This run uses the ASAP7 PDK with modified .lib files. The gates' delay, capacitance and power values were changed, so the results differ from those of the original ASAP7. The other PDK files (.lef, .gds, wire RC) are unchanged.

<file path="config.mk">
export PLATFORM = asap7
export DESIGN_NAME = control_flow_unit
export DESIGN_NICKNAME = d
export VERILOG_FILES = /design/src/rtl/cfu_pkg.sv /design/src/rtl/cfu_decode.sv /design/src/rtl/control_flow_unit.sv
export SDC_FILE = /design/constraint.sdc
export NUM_CORES = 1
export LEC_CHECK = 0
export ABC_AREA = 0
export BUFFER_PORTS_ARGS = -buffer_cell BUFx2_ASAP7_75t_R
export CORE_MARGIN = 2
export CORE_UTILIZATION = 47
export CORNER = WC
export CTS_BUF_LIST = BUFx16f_ASAP7_75t_R
export CTS_CLUSTER_DIAMETER = 10
export DETAILED_ROUTE_END_ITERATION = 10
export PLACE_DENSITY = 0.92
export SLEW_MARGIN = 40
export SYNTH_ARGS = -nofsm -noshare
export SYNTH_HDL_FRONTEND = slang
export SYNTH_SLANG_ARGS = --single-unit
export WC_NLDM_LIB_FILES = /design/modified/asap7sc7p5t_AO_RVT_SS_nldm_211120.lib /design/modified/asap7sc7p5t_INVBUF_RVT_SS_nldm_220122.lib /design/modified/asap7sc7p5t_OA_RVT_SS_nldm_211120.lib /design/modified/asap7sc7p5t_SIMPLE_RVT_SS_nldm_211120.lib /design/modified/asap7sc7p5t_SEQ_RVT_SS_nldm_220123.lib
</file>
<file path="constraint.sdc">
# times in ps, capacitances in fF
create_clock -name clk_pi -period 666 [get_ports clk_pi]
set_clock_uncertainty 10 [all_clocks]
set_input_delay 133.2 -clock clk_pi [delete_from_list [all_inputs] [get_ports clk_pi]]
set_output_delay 133.2 -clock clk_pi [all_outputs]
set_load 5 [all_outputs]
</file>
<file path="src/rtl/cfu_pkg.sv">
// Shared definitions for the control flow unit: opcodes, IR field
// positions and the FSM state encoding.
package cfu_pkg;

  localparam logic [3:0] OP_BEQ              = 4'hB;
  localparam logic [3:0] OP_BNE              = 4'hC;
  localparam logic [3:0] OP_JMP              = 4'hD;
  localparam logic [3:0] DEFAULT_HALT_OPCODE = 4'hF;

  // Instruction register field positions
  localparam int OPC_MSB   = 15;
  localparam int OPC_LSB   = 12;
  localparam int RS_MSB    = 11;
  localparam int RS_LSB    = 9;
  localparam int RT_MSB    = 8;
  localparam int RT_LSB    = 6;
  localparam int IMM6_MSB  = 5;
  localparam int IMM12_MSB = 11;

  typedef enum logic [2:0] {
    ST_FETCH  = 3'd0,
    ST_WAIT   = 3'd1,
    ST_EXEC   = 3'd2,
    ST_HALTED = 3'd3,
    ST_FAULT  = 3'd4
  } cfu_state_e;

  function automatic logic [3:0] opcode_of(input logic [15:0] ir);
    return ir[OPC_MSB:OPC_LSB];
  endfunction

endpackage

</file>
<file path="src/rtl/cfu_decode.sv">
// Combinational decode of the latched instruction. Produces the PC
// advance, taken strobes, instruction-valid pulse and halt indication;
// all outputs are zero outside the execute cycle.
module cfu_decode
  import cfu_pkg::*;
#(
  parameter logic [3:0] HALT_OPCODE = DEFAULT_HALT_OPCODE
) (
  input  logic        exec_i,
  input  logic [15:0] ir_i,
  input  logic [15:0] rs_data_i,
  input  logic [15:0] rt_data_i,
  output logic        pc_advance_o,
  output logic        branch_taken_o,
  output logic        jump_taken_o,
  output logic        instr_valid_o,
  output logic        halt_o
);

  logic [3:0] opc;
  logic       operands_eq;

  assign opc         = opcode_of(ir_i);
  assign operands_eq = (rs_data_i == rt_data_i);

  // Halt takes priority so a HALT_OPCODE overlapping a branch opcode still stops
  always_comb begin
    pc_advance_o   = 1'b0;
    branch_taken_o = 1'b0;
    jump_taken_o   = 1'b0;
    instr_valid_o  = 1'b0;
    halt_o         = 1'b0;
    if (exec_i) begin
      if (opc == HALT_OPCODE) begin
        halt_o = 1'b1;
      end else begin
        pc_advance_o  = 1'b1;
        instr_valid_o = 1'b1;
        case (opc)
          OP_JMP:  jump_taken_o   = 1'b1;
          OP_BEQ:  branch_taken_o = operands_eq;
          OP_BNE:  branch_taken_o = ~operands_eq;
          default: ;
        endcase
      end
    end
  end

endmodule

</file>
<file path="src/rtl/control_flow_unit.sv">
// Control flow unit: fetches the instruction at the current PC, latches it,
// resolves JMP/BEQ/BNE/HALT and drives the PC clock enable and taken strobes.
// Optional build macro CFU_STATS_EN adds saturating taken-branch and
// taken-jump counters on branch_count_po / jump_count_po.
module control_flow_unit
  import cfu_pkg::*;
#(
  parameter int unsigned TIMEOUT_CYCLES = 64,
  parameter logic [3:0]  HALT_OPCODE    = DEFAULT_HALT_OPCODE
) (
  input  logic        clk_pi,
  input  logic        reset_pi,
  input  logic [15:0] pc_pi,
  output logic        imem_req_po,
  output logic [15:0] imem_addr_po,
  input  logic        imem_valid_pi,
  input  logic [15:0] imem_data_pi,
  output logic [2:0]  rs_addr_po,
  output logic [2:0]  rt_addr_po,
  input  logic [15:0] rs_data_pi,
  input  logic [15:0] rt_data_pi,
  output logic        pc_advance_po,
  output logic        branch_taken_po,
  output logic [5:0]  branch_immediate_po,
  output logic        jump_taken_po,
  output logic [11:0] jump_immediate_po,
  output logic [15:0] instr_po,
  output logic        instr_valid_po,
  output logic        halted_po,
`ifdef CFU_STATS_EN
  output logic [15:0] branch_count_po,
  output logic [15:0] jump_count_po,
`endif
  output logic        fault_po
);

  localparam int CNT_W = (TIMEOUT_CYCLES < 2) ? 1 : $clog2(TIMEOUT_CYCLES + 1);
  localparam bit TIMEOUT_EN = (TIMEOUT_CYCLES != 0);

  cfu_state_e       state_q;
  logic [15:0]      ir_q;
  logic [CNT_W-1:0] wait_cnt_q;
  logic [CNT_W-1:0] wait_cnt_d;
  logic             req_q;
  logic             halted_q;
  logic             fault_q;
  logic             timeout_hit;

  logic dec_advance;
  logic dec_branch;
  logic dec_jump;
  logic dec_valid;
  logic dec_halt;

  cfu_decode #(
    .HALT_OPCODE(HALT_OPCODE)
  ) u_decode (
    .exec_i        (state_q == ST_EXEC),
    .ir_i          (ir_q),
    .rs_data_i     (rs_data_pi),
    .rt_data_i     (rt_data_pi),
    .pc_advance_o  (dec_advance),
    .branch_taken_o(dec_branch),
    .jump_taken_o  (dec_jump),
    .instr_valid_o (dec_valid),
    .halt_o        (dec_halt)
  );

  assign wait_cnt_d  = wait_cnt_q + CNT_W'(1);
  assign timeout_hit = TIMEOUT_EN && (wait_cnt_d == CNT_W'(TIMEOUT_CYCLES));

  // Fetch/execute sequencer; request, halted and fault flags are registered with the state
  always_ff @(posedge clk_pi) begin
    if (reset_pi) begin
      state_q    <= ST_FETCH;
      ir_q       <= '0;
      wait_cnt_q <= '0;
      req_q      <= 1'b1;
      halted_q   <= 1'b0;
      fault_q    <= 1'b0;
    end else begin
      case (state_q)
        ST_FETCH: begin
          wait_cnt_q <= '0;
          state_q    <= ST_WAIT;
        end
        ST_WAIT: begin
          if (imem_valid_pi) begin
            ir_q    <= imem_data_pi;
            req_q   <= 1'b0;
            state_q <= ST_EXEC;
          end else begin
            wait_cnt_q <= wait_cnt_d;
            if (timeout_hit) begin
              req_q   <= 1'b0;
              fault_q <= 1'b1;
              state_q <= ST_FAULT;
            end
          end
        end
        ST_EXEC: begin
          if (dec_halt) begin
            halted_q <= 1'b1;
            state_q  <= ST_HALTED;
          end else begin
            req_q   <= 1'b1;
            state_q <= ST_FETCH;
          end
        end
        ST_HALTED, ST_FAULT: ;
        default: begin
          req_q   <= 1'b0;
          fault_q <= 1'b1;
          state_q <= ST_FAULT;
        end
      endcase
    end
  end

  assign imem_req_po         = req_q;
  assign imem_addr_po        = req_q ? pc_pi : 16'h0000;
  assign rs_addr_po          = ir_q[RS_MSB:RS_LSB];
  assign rt_addr_po          = ir_q[RT_MSB:RT_LSB];
  assign branch_immediate_po = ir_q[IMM6_MSB:0];
  assign jump_immediate_po   = ir_q[IMM12_MSB:0];
  assign instr_po            = ir_q;
  assign pc_advance_po       = dec_advance;
  assign branch_taken_po     = dec_branch;
  assign jump_taken_po       = dec_jump;
  assign instr_valid_po      = dec_valid;
  assign halted_po           = halted_q;
  assign fault_po            = fault_q;

`ifdef CFU_STATS_EN
  logic [15:0] branch_cnt_q;
  logic [15:0] branch_cnt_d;
  logic [15:0] jump_cnt_q;
  logic [15:0] jump_cnt_d;

  // Saturating increments on taken branch / jump
  always_comb begin
    branch_cnt_d = branch_cnt_q;
    jump_cnt_d   = jump_cnt_q;
    if (dec_branch && (branch_cnt_q != 16'hFFFF)) branch_cnt_d = branch_cnt_q + 16'd1;
    if (dec_jump && (jump_cnt_q != 16'hFFFF))     jump_cnt_d   = jump_cnt_q + 16'd1;
  end

  // Statistics registers, cleared by reset
  always_ff @(posedge clk_pi) begin
    if (reset_pi) begin
      branch_cnt_q <= '0;
      jump_cnt_q   <= '0;
    end else begin
      branch_cnt_q <= branch_cnt_d;
      jump_cnt_q   <= jump_cnt_d;
    end
  end

  assign branch_count_po = branch_cnt_q;
  assign jump_count_po   = jump_cnt_q;
`endif

endmodule

</file>
<file path="asap7_excerpts/config.mk">
# From asap7/config.mk (excerpt)
# A value set with ?= is a default, which the design's own settings replace.
export DONT_USE_CELLS          = *x1p*_ASAP7* *xp*_ASAP7*
export DONT_USE_CELLS          += SDF* ICG*
export IO_PLACER_H             ?= M4
export IO_PLACER_V             ?= M5
export PLACE_DENSITY ?= 0.60
export MIN_ROUTING_LAYER       ?= M2
export MIN_CLK_ROUTING_LAYER   ?= M4
export MAX_ROUTING_LAYER       ?= M7
</file>
<file path="asap7_excerpts/tech.lef">
# From asap7/lef/asap7_tech_1x_201209.lef (excerpt)
LAYER M1
  TYPE ROUTING ;
  DIRECTION VERTICAL ;
  PITCH 0.036 ;
  WIDTH 0.018 ;
END M1
LAYER M2
  TYPE ROUTING ;
  DIRECTION HORIZONTAL ;
  WIDTH 0.018 ;
  PITCH 0.045 0.036 ;
END M2
LAYER M3
  TYPE ROUTING ;
  DIRECTION VERTICAL ;
  PITCH 0.036 ;
  WIDTH 0.018 ;
END M3
LAYER M4
  TYPE ROUTING ;
  DIRECTION HORIZONTAL ;
  PITCH 0.048 ;
  WIDTH 0.024 ;
END M4
LAYER M5
  TYPE ROUTING ;
  DIRECTION VERTICAL ;
  PITCH 0.048 ;
  WIDTH 0.024 ;
END M5
LAYER M6
  TYPE ROUTING ;
  DIRECTION HORIZONTAL ;
  PITCH 0.064 ;
  WIDTH 0.032 ;
END M6
LAYER M7
  TYPE ROUTING ;
  DIRECTION VERTICAL ;
  PITCH 0.064 ;
  WIDTH 0.032 ;
  TYPE ROUTING ;
  DIRECTION VERTICAL ;
END M7
# From asap7/lef/asap7sc7p5t_28_R_1x_220121a.lef (excerpt)
SITE asap7sc7p5t
  CLASS CORE ;
  SIZE 0.054 BY 0.270 ;
END asap7sc7p5t
</file>
<file path="asap7_excerpts/setRC.tcl">
# From asap7/setRC.tcl (excerpt)
# kohm/um and fF/um, for estimates until the routed wires are extracted.
set_layer_rc -layer M2 -resistance 4.62311E-02 -capacitance 1.84542E-01
set_layer_rc -layer M3 -resistance 3.63251E-02 -capacitance 1.53955E-01
set_layer_rc -layer M4 -resistance 2.03083E-02 -capacitance 1.89434E-01
set_layer_rc -layer M5 -resistance 1.93005E-02 -capacitance 1.71593E-01
set_layer_rc -layer M6 -resistance 1.18619E-02 -capacitance 1.76146E-01
set_layer_rc -layer M7 -resistance 1.25311E-02 -capacitance 1.47030E-01
set_wire_rc -signal -resistance 3.23151E-02 -capacitance 1.73323E-01
set_wire_rc -clock -resistance 5.13971E-02 -capacitance 1.44549E-01
</file>
<file path="asap7_excerpts/modified/cells.lib">
/* Modified .lib (not the original ASAP7 values) */
/* An excerpt, not the whole library; the values are the modified ones that the flow read. It holds,
   for a selection of cell families, the type with the most total area after synthesis. Some cells
   of the worst setup path after layout are included. Delay tables are given for some arcs of that
   path, cut to the rows and columns near its slews and loads. Where several tables fit an arc's
   edges, the slowest sets its delay; tables that set no delay on this path are left out. The other
   tables are samples, cut to their first index points. Units and nominal conditions, the same in
   each file, are given once. Everything else is left out. */
/* /design/modified/asap7sc7p5t_AO_RVT_SS_nldm_211120.lib (modified) */
library (asap7sc7p5t_AO_RVT_SS_nldm_211120) {
  delay_model : table_lookup;
  capacitive_load_unit (1,ff);
  leakage_power_unit : "1pW";
  time_unit : "1ps";
  voltage_unit : "1V";
  input_threshold_pct_fall : 50;
  input_threshold_pct_rise : 50;
  nom_voltage : 0.63;
  output_threshold_pct_fall : 50;
  output_threshold_pct_rise : 50;
  slew_lower_threshold_pct_fall : 10;
  slew_lower_threshold_pct_rise : 10;
  slew_upper_threshold_pct_fall : 90;
  slew_upper_threshold_pct_rise : 90;
  lu_table_template (delay_template_7x7_x1) {
    variable_1 : input_net_transition;
    variable_2 : total_output_net_capacitance;
  }
  cell (AO21x1_ASAP7_75t_R) {
    area : 0.08748;
    leakage_power () {
      value : 925.431;
    }
    pin (Y) {
      direction : output;
      function : "(A1 * A2) + (B)";
      timing () {
        related_pin : "A1";
        timing_sense : positive_unate;
        timing_type : combinational;
        cell_rise (delay_template_7x7_x1) {
          index_1 ("20, 40");
          index_2 ("0.72, 1.44");
          values ( \
            "18.621, 22.0457", \
            "21.4946, 24.9621" \
          );
        }
      }
    }
    pin (A1) {
      direction : input;
      capacitance : 0.586537;
    }
    pin (A2) {
      direction : input;
      capacitance : 0.602207;
    }
    pin (B) {
      direction : input;
      capacitance : 0.603221;
    }
  }
}
/* /design/modified/asap7sc7p5t_INVBUF_RVT_SS_nldm_220122.lib (modified) */
library (asap7sc7p5t_INVBUF_RVT_SS_nldm_211120) {
  lu_table_template (delay_template_7x7_x1) {
    variable_1 : input_net_transition;
    variable_2 : total_output_net_capacitance;
  }
  power_lut_template (power_template_7x7_x1) {
    variable_1 : input_transition_time;
    variable_2 : total_output_net_capacitance;
  }
  cell (BUFx2_ASAP7_75t_R) {
    area : 0.0729;
    leakage_power () {
      value : 1301.27;
    }
    pin (Y) {
      direction : output;
      function : "A";
      timing () {
        related_pin : "A";
        timing_sense : positive_unate;
        timing_type : combinational;
        cell_fall (delay_template_7x7_x1) {
          index_1 ("5, 10, 20");
          index_2 ("1.44, 2.88, 5.76");
          values ( \
            "19.66, 22.9595, 28.5682", \
            "20.833, 24.1218, 29.7385", \
            "23.4005, 26.701, 32.3101" \
          );
        }
      }
      internal_power () {
        related_pin : "A";
        rise_power (power_template_7x7_x1) {
          index_1 ("5, 10");
          index_2 ("1.44, 2.88, 5.76");
          values ( \
            "0.113655, 0.118832, 0.122883", \
            "0.112084, 0.117087, 0.121182" \
          );
        }
      }
    }
    pin (A) {
      direction : input;
      capacitance : 0.582475;
    }
  }
  cell (INVx1_ASAP7_75t_R) {
    area : 0.04374;
    leakage_power () {
      value : 495.011;
    }
    pin (Y) {
      direction : output;
      function : "!A";
      timing () {
        related_pin : "A";
        timing_sense : negative_unate;
        timing_type : combinational;
        cell_rise (delay_template_7x7_x1) {
          index_1 ("5, 10");
          index_2 ("0.72, 1.44, 2.88");
          values ( \
            "8.84307, 13.0147, 21.252", \
            "10.4179, 14.6183, 22.8651" \
          );
        }
      }
    }
    pin (A) {
      direction : input;
      capacitance : 0.578766;
    }
  }
}
/* /design/modified/asap7sc7p5t_OA_RVT_SS_nldm_211120.lib (modified) */
library (asap7sc7p5t_OA_RVT_SS_nldm_211120) {
  lu_table_template (delay_template_7x7_x1) {
    variable_1 : input_net_transition;
    variable_2 : total_output_net_capacitance;
  }
  cell (OA211x2_ASAP7_75t_R) {
    area : 0.11664;
    leakage_power () {
      value : 2020.25;
    }
    pin (Y) {
      direction : output;
      function : "(A1 * B * C) + (A2 * B * C)";
    }
    pin (A1) {
      direction : input;
      capacitance : 0.479669;
    }
    pin (A2) {
      direction : input;
      capacitance : 0.510287;
    }
    pin (B) {
      direction : input;
      capacitance : 0.386839;
    }
    pin (C) {
      direction : input;
      capacitance : 0.397665;
    }
  }
  cell (OAI21x1_ASAP7_75t_R) {
    area : 0.11664;
    pin (Y) {
      direction : output;
      function : "(!A1 * !A2) + (!B)";
      timing () {
        related_pin : "B";
        timing_sense : negative_unate;
        timing_type : combinational;
        when : "(!A1 * A2)";
        cell_fall (delay_template_7x7_x1) {
          index_1 ("5, 10, 20, 40");
          index_2 ("0.72, 1.44, 2.88");
          values ( \
            "9.58885, 12.346, 17.781", \
            "10.883, 13.662, 19.0593", \
            "13.6778, 16.4822, 21.8415", \
            "17.8419, 21.5013, 27.6511" \
          );
        }
      }
    }
    pin (A1) {
      direction : input;
      capacitance : 1.08993;
    }
    pin (A2) {
      direction : input;
      capacitance : 0.926829;
    }
    pin (B) {
      direction : input;
      capacitance : 1.23761;
    }
  }
}
/* /design/modified/asap7sc7p5t_SIMPLE_RVT_SS_nldm_211120.lib (modified) */
library (asap7sc7p5t_SIMPLE_RVT_SS_nldm_211120) {
  lu_table_template (delay_template_7x7_x1) {
    variable_1 : input_net_transition;
    variable_2 : total_output_net_capacitance;
  }
  power_lut_template (power_template_7x7_x1) {
    variable_1 : input_transition_time;
    variable_2 : total_output_net_capacitance;
  }
  cell (AND2x2_ASAP7_75t_R) {
    area : 0.08748;
    leakage_power () {
      value : 1580.92;
    }
    pin (Y) {
      direction : output;
      function : "(A * B)";
    }
    pin (A) {
      direction : input;
      capacitance : 0.55937;
    }
    pin (B) {
      direction : input;
      capacitance : 0.612985;
    }
  }
  cell (AND4x1_ASAP7_75t_R) {
    area : 0.10206;
    pin (Y) {
      direction : output;
      function : "(A * B * C * D)";
      timing () {
        related_pin : "C";
        timing_sense : positive_unate;
        timing_type : combinational;
        cell_rise (delay_template_7x7_x1) {
          index_1 ("10, 20, 40");
          index_2 ("0.72, 1.44");
          values ( \
            "40.3633, 46.3758", \
            "42.2681, 48.2684", \
            "45.8677, 51.8329" \
          );
        }
      }
    }
    pin (A) {
      direction : input;
      capacitance : 0.691326;
    }
    pin (B) {
      direction : input;
      capacitance : 0.638676;
    }
    pin (C) {
      direction : input;
      capacitance : 0.634136;
    }
    pin (D) {
      direction : input;
      capacitance : 0.658101;
    }
  }
  cell (NAND2x1_ASAP7_75t_R) {
    area : 0.08748;
    leakage_power () {
      value : 642.537;
    }
    pin (Y) {
      direction : output;
      function : "(!A) + (!B)";
      timing () {
        related_pin : "A";
        timing_sense : negative_unate;
        timing_type : combinational;
        cell_rise (delay_template_7x7_x1) {
          index_1 ("5, 10");
          index_2 ("0.72, 1.44, 2.88");
          values ( \
            "14.9452, 19.6842, 28.9624", \
            "16.5869, 21.3665, 30.6832" \
          );
        }
      }
    }
    pin (A) {
      direction : input;
      capacitance : 1.04514;
    }
    pin (B) {
      direction : input;
      capacitance : 1.04462;
    }
  }
  cell (NOR2x1_ASAP7_75t_R) {
    area : 0.08748;
    leakage_power () {
      value : 716.841;
    }
    pin (Y) {
      direction : output;
      function : "(!A * !B)";
      timing () {
        related_pin : "A";
        timing_sense : negative_unate;
        timing_type : combinational;
        cell_rise (delay_template_7x7_x1) {
          index_1 ("5, 10");
          index_2 ("0.72, 1.44");
          values ( \
            "10.0402, 13.3883", \
            "11.2153, 14.5882" \
          );
        }
      }
    }
    pin (A) {
      direction : input;
      capacitance : 0.799174;
    }
    pin (B) {
      direction : input;
      capacitance : 0.812306;
    }
  }
  cell (OR3x1_ASAP7_75t_R) {
    area : 0.08748;
    leakage_power () {
      value : 504.731;
    }
    pin (Y) {
      direction : output;
      function : "(A) + (B) + (C)";
      timing () {
        related_pin : "A";
        timing_sense : positive_unate;
        timing_type : combinational;
        cell_rise (delay_template_7x7_x1) {
          index_1 ("5, 10");
          index_2 ("0.72, 1.44");
          values ( \
            "17.9032, 22.4388", \
            "19.5263, 24.0841" \
          );
        }
      }
    }
    pin (A) {
      direction : input;
      capacitance : 0.680982;
    }
    pin (B) {
      direction : input;
      capacitance : 0.63352;
    }
    pin (C) {
      direction : input;
      capacitance : 0.634166;
    }
  }
  cell (XNOR2x2_ASAP7_75t_R) {
    area : 0.16038;
    leakage_power () {
      value : 1508.78;
    }
    pin (Y) {
      direction : output;
      function : "(A * B) + (!A * !B)";
      timing () {
        related_pin : "A";
        timing_sense : negative_unate;
        timing_type : combinational;
        when : "!B";
        cell_rise (delay_template_7x7_x1) {
          index_1 ("5, 10, 20");
          index_2 ("1.44, 2.88");
          values ( \
            "48.7408, 54.6091", \
            "50.2458, 56.1141", \
            "53.0473, 58.926" \
          );
        }
      }
      internal_power () {
        related_pin : "B";
        when : "!A";
        rise_power (power_template_7x7_x1) {
          index_1 ("5, 10, 20");
          index_2 ("1.44, 2.88, 5.76");
          values ( \
            "0.466837, 0.473497, 0.479945", \
            "0.462565, 0.469085, 0.475557", \
            "0.458351, 0.464909, 0.471413" \
          );
        }
      }
    }
    pin (A) {
      direction : input;
      capacitance : 1.14578;
    }
    pin (B) {
      direction : input;
      capacitance : 1.09066;
    }
  }
}
/* /design/modified/asap7sc7p5t_SEQ_RVT_SS_nldm_220123.lib (modified) */
library (asap7sc7p5t_SEQ_RVT_SS_nldm_220123) {
  lu_table_template (delay_template_7x7) {
    variable_1 : input_net_transition;
    variable_2 : total_output_net_capacitance;
  }
  power_lut_template (passive_power_template_7x1) {
    variable_1 : input_transition_time;
  }
  cell (DFFHQNx1_ASAP7_75t_R) {
    area : 0.2916;
    leakage_power () {
      value : 2455.63;
    }
    pin (QN) {
      direction : output;
      function : "IQN";
      timing () {
        related_pin : "CLK";
        timing_sense : non_unate;
        timing_type : rising_edge;
        cell_rise (delay_template_7x7) {
          index_1 ("5, 10");
          index_2 ("0.72, 1.44");
          values ( \
            "68.8935, 76.5347", \
            "70.7005, 78.3365" \
          );
        }
      }
    }
    pin (CLK) {
      direction : input;
      capacitance : 0.446638;
      internal_power () {
        when : "(!D * !QN)";
        fall_power (passive_power_template_7x1) {
          index_1 ("5, 10, 20");
          values ( \
            "0.365555, 0.363851, 0.360533" \
          );
        }
      }
    }
    pin (D) {
      direction : input;
      capacitance : 0.524726;
    }
    ff (IQN,IQNN) {
      clocked_on : "CLK";
      next_state : "!D";
    }
  }
}
</file>
# results with the modified .lib
Word level (Yosys, flattened, before mapping)
Index checks and enable logic that the tools add are counted.
Widths: inputs -> output; s select.
{ "classes": {"mux": 24, "n_eq_ne": 14, "bitwise_logic": 4, "add_sub_neg": 1, "n_reduce_logical": 11} }
{ "op_table": {"columns": ["cell", "n"], "rows": [
  ["$eq 16x16->1", 1],
  ["$eq 4x4->1 const B", 4],
  ["$mux 16", 1],
  ["$mux 1", 14],
  ["$pmux 7 s2", 1],
  ["$pmux 3 s4", 1],
  ["$reduce_and 2->1", 4],
  ["$add 7x1->7 const B", 1],
  ["$eq 7x7->1 const B", 1],
  ["$mux 7", 1],
  ["$eq 3x2->1 const B", 2],
  ["$mux 3", 2],
  ["$ne 2x2->1 const B", 3],
  ["$reduce_and 3->1", 2],
  ["$not 1->1", 4],
  ["$pmux 1 s2", 2],
  ["$reduce_or 4->1", 1],
  ["$eq 3x1->1 const B", 1],
  ["$eq 3x3->1 const B", 1],
  ["$logic_not 3->1", 1],
  ["$ne 3x3->1 const B", 1],
  ["$pmux 1 s3", 1],
  ["$reduce_or 3->1", 1],
  ["$mux 2", 1],
  ["2 further kinds", 2]
]} }
{ "word_totals": {"wordCells": 60, "reg_bits": 29, "in_bits": 67, "output_inout_bits": 63} }

Logic depth before layout (Yosys ltp)
{ "logic_depth": {"ltp_word": 5, "ltp_mapped": 6, "mapped_depth_nobuf": 5} }

Cells and area by module
From an unflattened synthesis, not the netlist that was laid out.
{ "unflattened": {"hier_cells": 229, "area_unflattened_um2": 27.410} }
{ "modules_own_cells": {"columns": ["module", "area_per_inst_um2", "n_inst", "seq_area_each_um2", "cells_per_inst"], "rows": [
  ["control_flow_unit", 22.541, 1, 8.456, 196],
  ["cfu_decode", 4.870, 1, 0.000, 33]
]} }

Least setup slack after synthesis
No wires, ideal clock.
{ "synth_path": {"path_type": "input to output", "start": "input rs_data_pi[3]", "end": "output branch_taken_po", "required_ps": 522.8, "slack_ps": 185.3, "t_arrival_ps": 337.5, "stages": 5, "path_buffers": 0, "path_cell_list": "XNOR2x2 -> AND4x1 -> AND5x1 -> NAND2x1 -> OAI21x1"} }
{ "synth_between": {"elab_chain_len": 5} }
{ "synth_rtl": {"columns": ["item", "line_no", "source"], "rows": [
  ["from (decl)", "control_flow_unit.sv:20", "input logic [15:0] rs_data_pi,"],
  ["$eq 16x16->1 (*)", "cfu_decode.sv:24", "assign operands_eq = (rs_data_i == rt_data_i);"],
  ["$not 1->1", "cfu_decode.sv:42", "OP_BNE: branch_taken_o = ~operands_eq;"],
  ["$pmux 1 s2 (*)", "cfu_decode.sv:39", "case (opc)"],
  ["$mux 1 (*)", "cfu_decode.sv:34", "if (opc == HALT_OPCODE) begin"],
  ["$mux 1 (*)", "cfu_decode.sv:33", "if (exec_i) begin"],
  ["to (decl)", "control_flow_unit.sv:23", "output logic branch_taken_po,"]
]} }
Mark *: on every way between the ends. The rest lies on a longest branch, timed or not.

Worst setup path after layout
{ "layout_path": {"start": "input rs_data_pi[4]", "end": "output branch_taken_po"} }
Same word-level chain as after synthesis.

Cells and area after synthesis, for the excerpt's cell types
{ "synth_cell_usage": {"columns": ["cell_type", "n", "area_um2"], "rows": [
  ["DFFHQNx1", 29, 8.456],
  ["XNOR2x2", 17, 2.726],
  ["BUFx2", 32, 2.333],
  ["OA211x2", 18, 2.100],
  ["AND2x2", 21, 1.837],
  ["NAND2x1", 20, 1.750],
  ["INVx1", 27, 1.181],
  ["OR3x1", 8, 0.700],
  ["OAI21x1", 4, 0.467],
  ["AO21x1", 5, 0.437],
  ["AND4x1", 2, 0.204],
  ["NOR2x1", 2, 0.175],
  ["types not in the excerpt (15)", 24, 2.843],
  ["all cells", 209, 25.209]
]} }

Slew, load and delay along the final worst setup path
Loads are pin plus wire capacitance. Wire resistance can move a delay away from a plain table lookup.
{ "layout_launch": {"path_type": "input to output", "input_arrival_ps": 133.2} }
{ "layout_path_arcs": {"columns": ["cell_type", "arc", "edges", "input_wire_delay_ps", "input_slew_ps", "output_load_fF", "arc_delay_ps", "out_arrival_ps"], "rows": [
  ["BUFx2", "A->Y", "fall->fall", 0.1, 0.2, 1.19, 17.9, 151.2],
  ["XNOR2x2", "A->Y", "fall->rise", 0.1, 9.6, 0.81, 47.6, 198.9],
  ["AND4x1", "C->Y", "rise->rise", 0.1, 16.9, 0.67, 41.2, 240.2],
  ["AND5x1", "E->Y", "rise->rise", 0.1, 20.1, 1.90, 63.9, 304.1],
  ["AO21x1", "A1->Y", "rise->rise", 0.2, 37.7, 1.33, 24.1, 328.4],
  ["OAI21x1", "B->Y", "rise->fall", 0.1, 17.3, 0.76, 13.1, 341.5],
  ["BUFx2", "A->Y", "fall->fall", 0.1, 14.2, 5.37, 29.7, 371.3]
]} }
{ "layout_path_end": {"t_arrival_ps": 371.9, "required_ps": 522.8, "slack_ps": 150.9} }

# results with the modified .lib
==> impl_metrics.py <==
metrics = {
    "outcome": {
        "status": "finished, final reports clean",
    },
    "floorplanning": {
        "core_region_area_um2": 50.80,
        "die_h_um": 11.32,
        "boundaryPins": 130,
        "core.rowCount": 26,
        "die_w_um": 11.32,
        "start_util_pct": 49.63,
        "die_area_um2": 128.2,
    },
    "power_and_ir_drop": {
        "cellLeakagePower_nw": 333.7,
        "ir_worst_vdd_uv": 1715,
        "power_density_mw_per_mm2": 4907,
    },
    "routing": {
        "route.vias.total": 2107,
        "dr.pass1.iters": 2,
        "drt-total-wl_um": 720,
        "ant_nets": 0,
        "drt_iter0_drc": 19,
        "drc": 0,
        "wl_per_cell_um": 1.962,
        "via_per_inst": 5.741,
    },
    "setup_path": {
        "rr_endpoint": "wait_cnt_q[3]",
        "start_kind": "input pin",
        "r2r_slack_ps": 288,
        "crit_required_ps": 523,
        "cpLargestDelayFamily": "simple AND/OR/NAND/NOR gates",
        "cp_max_fo": 2,
        "path_cells": "BUFx2 -> XNOR2x2 -> AND4x1 -> AND5x1 -> AO21x1 -> OAI21x1 -> BUFx2",
        "crit_top_cell": "BUFx2",
        "cpPeakStageDelay_ps": 64,
        "cp.buffers_inverters": 2,
        "rr_worst_depth": 5,
        "rr_startpoint": "state_q[2]",
        "cp_slowest_cell": "AND5x1",
        "cp-end-kind": "primary output",
        "crit_arrival_ps": 372,
        "criticalPathCategory": "input pin to primary output",
    },
    "hold_path": {
        "hold_end": "fault_po",
        "min_path_type": "register to register",
        "min_path_cells": 1,
        "min_from": "fault_po",
    },
    "cells_and_area": {
        "drive_above_1_share_pct": 63.49,
        "fill_cells": 280,
        "final_util_pct": 70.18,
        "diodes": 0,
        "final_nets": 381,
        "regArea_um2": 8.456,
        "area_growth_pct": 41.41,
        "multiInputGateArea_um2": 13.17,
    },
    "synthesis": {
        "synthCells": 209,
        "synth_top_area_cell": "DFFHQNx1",
        "ys_ff_latch": 29,
        "avgSynthCellArea_um2": 0.1206,
        "yosys-top-cells-area": "DFFHQNx1, XNOR2x2, BUFx2",
        "yosysSeqAreaShare_pct": 33.55,
        "synthArstFlopShare_pct": 0,
        "synth.top_cell.area_share_pct": 33.55,
        "synth_nets": 276,
        "yosys_warnings": 1,
        "ys.flop_type": "DFFHQNx1",
        "yosysUniqueCellTypes": 27,
        "synth.cell_area_um2": 25.21,
    },
    "timing": {
        "relSlewSlack_pct": 47.67,
        "drv_slew": 0,
        "rsz0062_at_grt": "false",
        "tightest_slew_ps": 167.5,
        "hold_violations": 0,
        "finalSetupViolations": 0,
        "min_period_ps": 515.1,
        "finalSetupTns_ps": 0,
        "max_freq_mhz": 1941,
        "fin_crit_sh_pct": 77.34,
    },
    "placed_design": {
        "gp_congestion": 0.5226,
        "hpwl_um": 643.1,
        "placement.io_buffers": 129,
    },
    "clock_tree": {
        "cts_max_level": 2,
        "clkTransAtPathRegs_ps": 9,
        "cts_buffers": 5,
        "max-clock-path-buffers": 2,
        "clock-sinks": 29,
        "cts_setup_buffers": 0,
        "insertion_delay_ps": 38,
        "cts-root-buf": "BUFx16f",
        "tritoncts": "done",
        "ctsResizeCount": 0,
        "hold_buffers": 0,
    },
    "run": {
        "cap_viol_max_count": 0,
    },
    "global_route": {
        "grt_max_degree": 34,
        "overflow": 0,
        "grt_pass1_wl_um": 1042,
        "grt_pass1_vias": 2040,
        "track_usage_pct": 6.551,
    },
}
-- power by group --
| part | total (mW) | internal [mW] | switching [mW] |
|---|---|---|---|
| Combinational | 0.0762 | 0.0283 | 0.0476 |
| Sequential | 0.0458 | 0.0406 | 0.00523 |
| Clock | 0.0529 | 0.0345 | 0.0184 |
| Total | 0.175 | 0.103 | 0.0713 |
-- layout by cell type, fill, tap and decap left out, types with 3 or more instances in the layout --
cell,instances
NAND2x1,20
AND2x2,21
OAI21x1,4
DFFHQNx1,29
INVx2,3
BUFx2,130
INVx1,27
AND5x1,3
AO21x1,5
OR3x1,8
AND3x1,5
OA211x2,18
BUFx16f,5
XNOR2x2,17
-- synthesized netlist by cell type, types with 2 or more instances --
cell,number
AND4x1,2
AOI21x1,2
DFFHQNx1,29
NAND2x2,2
BUFx2,32
OR3x1,8
OAI21x1,4
AND3x1,5
NOR2x1,2
INVx1,27
NAND2x1,20
OR5x1,2
AND5x1,3
AO21x1,5
AND2x2,21
OA211x2,18
XNOR2x2,17
-- cell families (layout without fill, tap and decap cells) --
group | after synthesis | in the layout | share of synthesized area, %
AO/OA/AOI/OAI | 33 | 33 | 14.98
flip-flops | 29 | 29 | 33.55
buffers and inverters | 60 | 166 | 14.23
XOR/XNOR | 19 | 19 | 12.15
AND/OR/NAND/NOR | 68 | 68 | 25.10
-- routing by layer --
layer  up-vias  part of all wire, %  track usage (%)  routed length (um)
M7           -                    0                0                   0
M6           0                    0                0                   0
M5           0                  6.0            3.180                  43
M4          45                   22            6.856                 161
M3         184                   38            11.02                 274
M2        1013                   33            11.69                 240
M1         865                    -                -                   -
-- sequential cells by signal (all words and copies together) (netlist names) --
signal and cells:
fault_po 1, halted_po 1, imem_req_po 1, instr_po 16
state_q 3, wait_cnt_q 7
-- final cells by class --
class / count / share of cell area (%)
inverters: 28 / 3.517
well taps: 52 / 4.254
repair buffers: 130 / 26.58
multi-input cells: 120 / 36.93
clock inverters: 3 / 0.4908
clock buffers: 5 / 4.499
flip-flops and latches: 29 / 23.72
-- through the flow --
| stage | hold WS (ps) | worst slack [ps] | area (um^2) | instances | total power, mW |
|---|---|---|---|---|---|
| global route | 69.54 | 143.4 | 35.65 | 367 | 0.1802 |
| CTS | 66.06 | 149.3 | 35.65 | 367 | 0.1766 |
| finish | 65.44 | 150.9 | 35.65 | 367 | 0.1749 |
| global placement | 63.35 | 152.6 | 33.87 | 359 | 0.1224 |
| detailed placement | 66.05 | 149.6 | 33.87 | 359 | 0.1234 |
| floorplan | 60.41 | 185.3 | 25.21 | 209 | 0.1054 |
-- worst max-delay path by stage --
stage / startpoint / endpoint / slack, ps / cells after the start
after floorplan: rs_data_pi[3] / branch_taken_po / 185 / 5
after global placement: rs_data_pi[3] / branch_taken_po / 153 / 7
after detailed placement: rs_data_pi[4] / branch_taken_po / 150 / 7
after CTS: rs_data_pi[4] / branch_taken_po / 149 / 7
after global routing: rs_data_pi[4] / branch_taken_po / 143 / 7
final: rs_data_pi[4] / branch_taken_po / 151 / 7
Note: power is estimated with default switching activity, not from simulation.
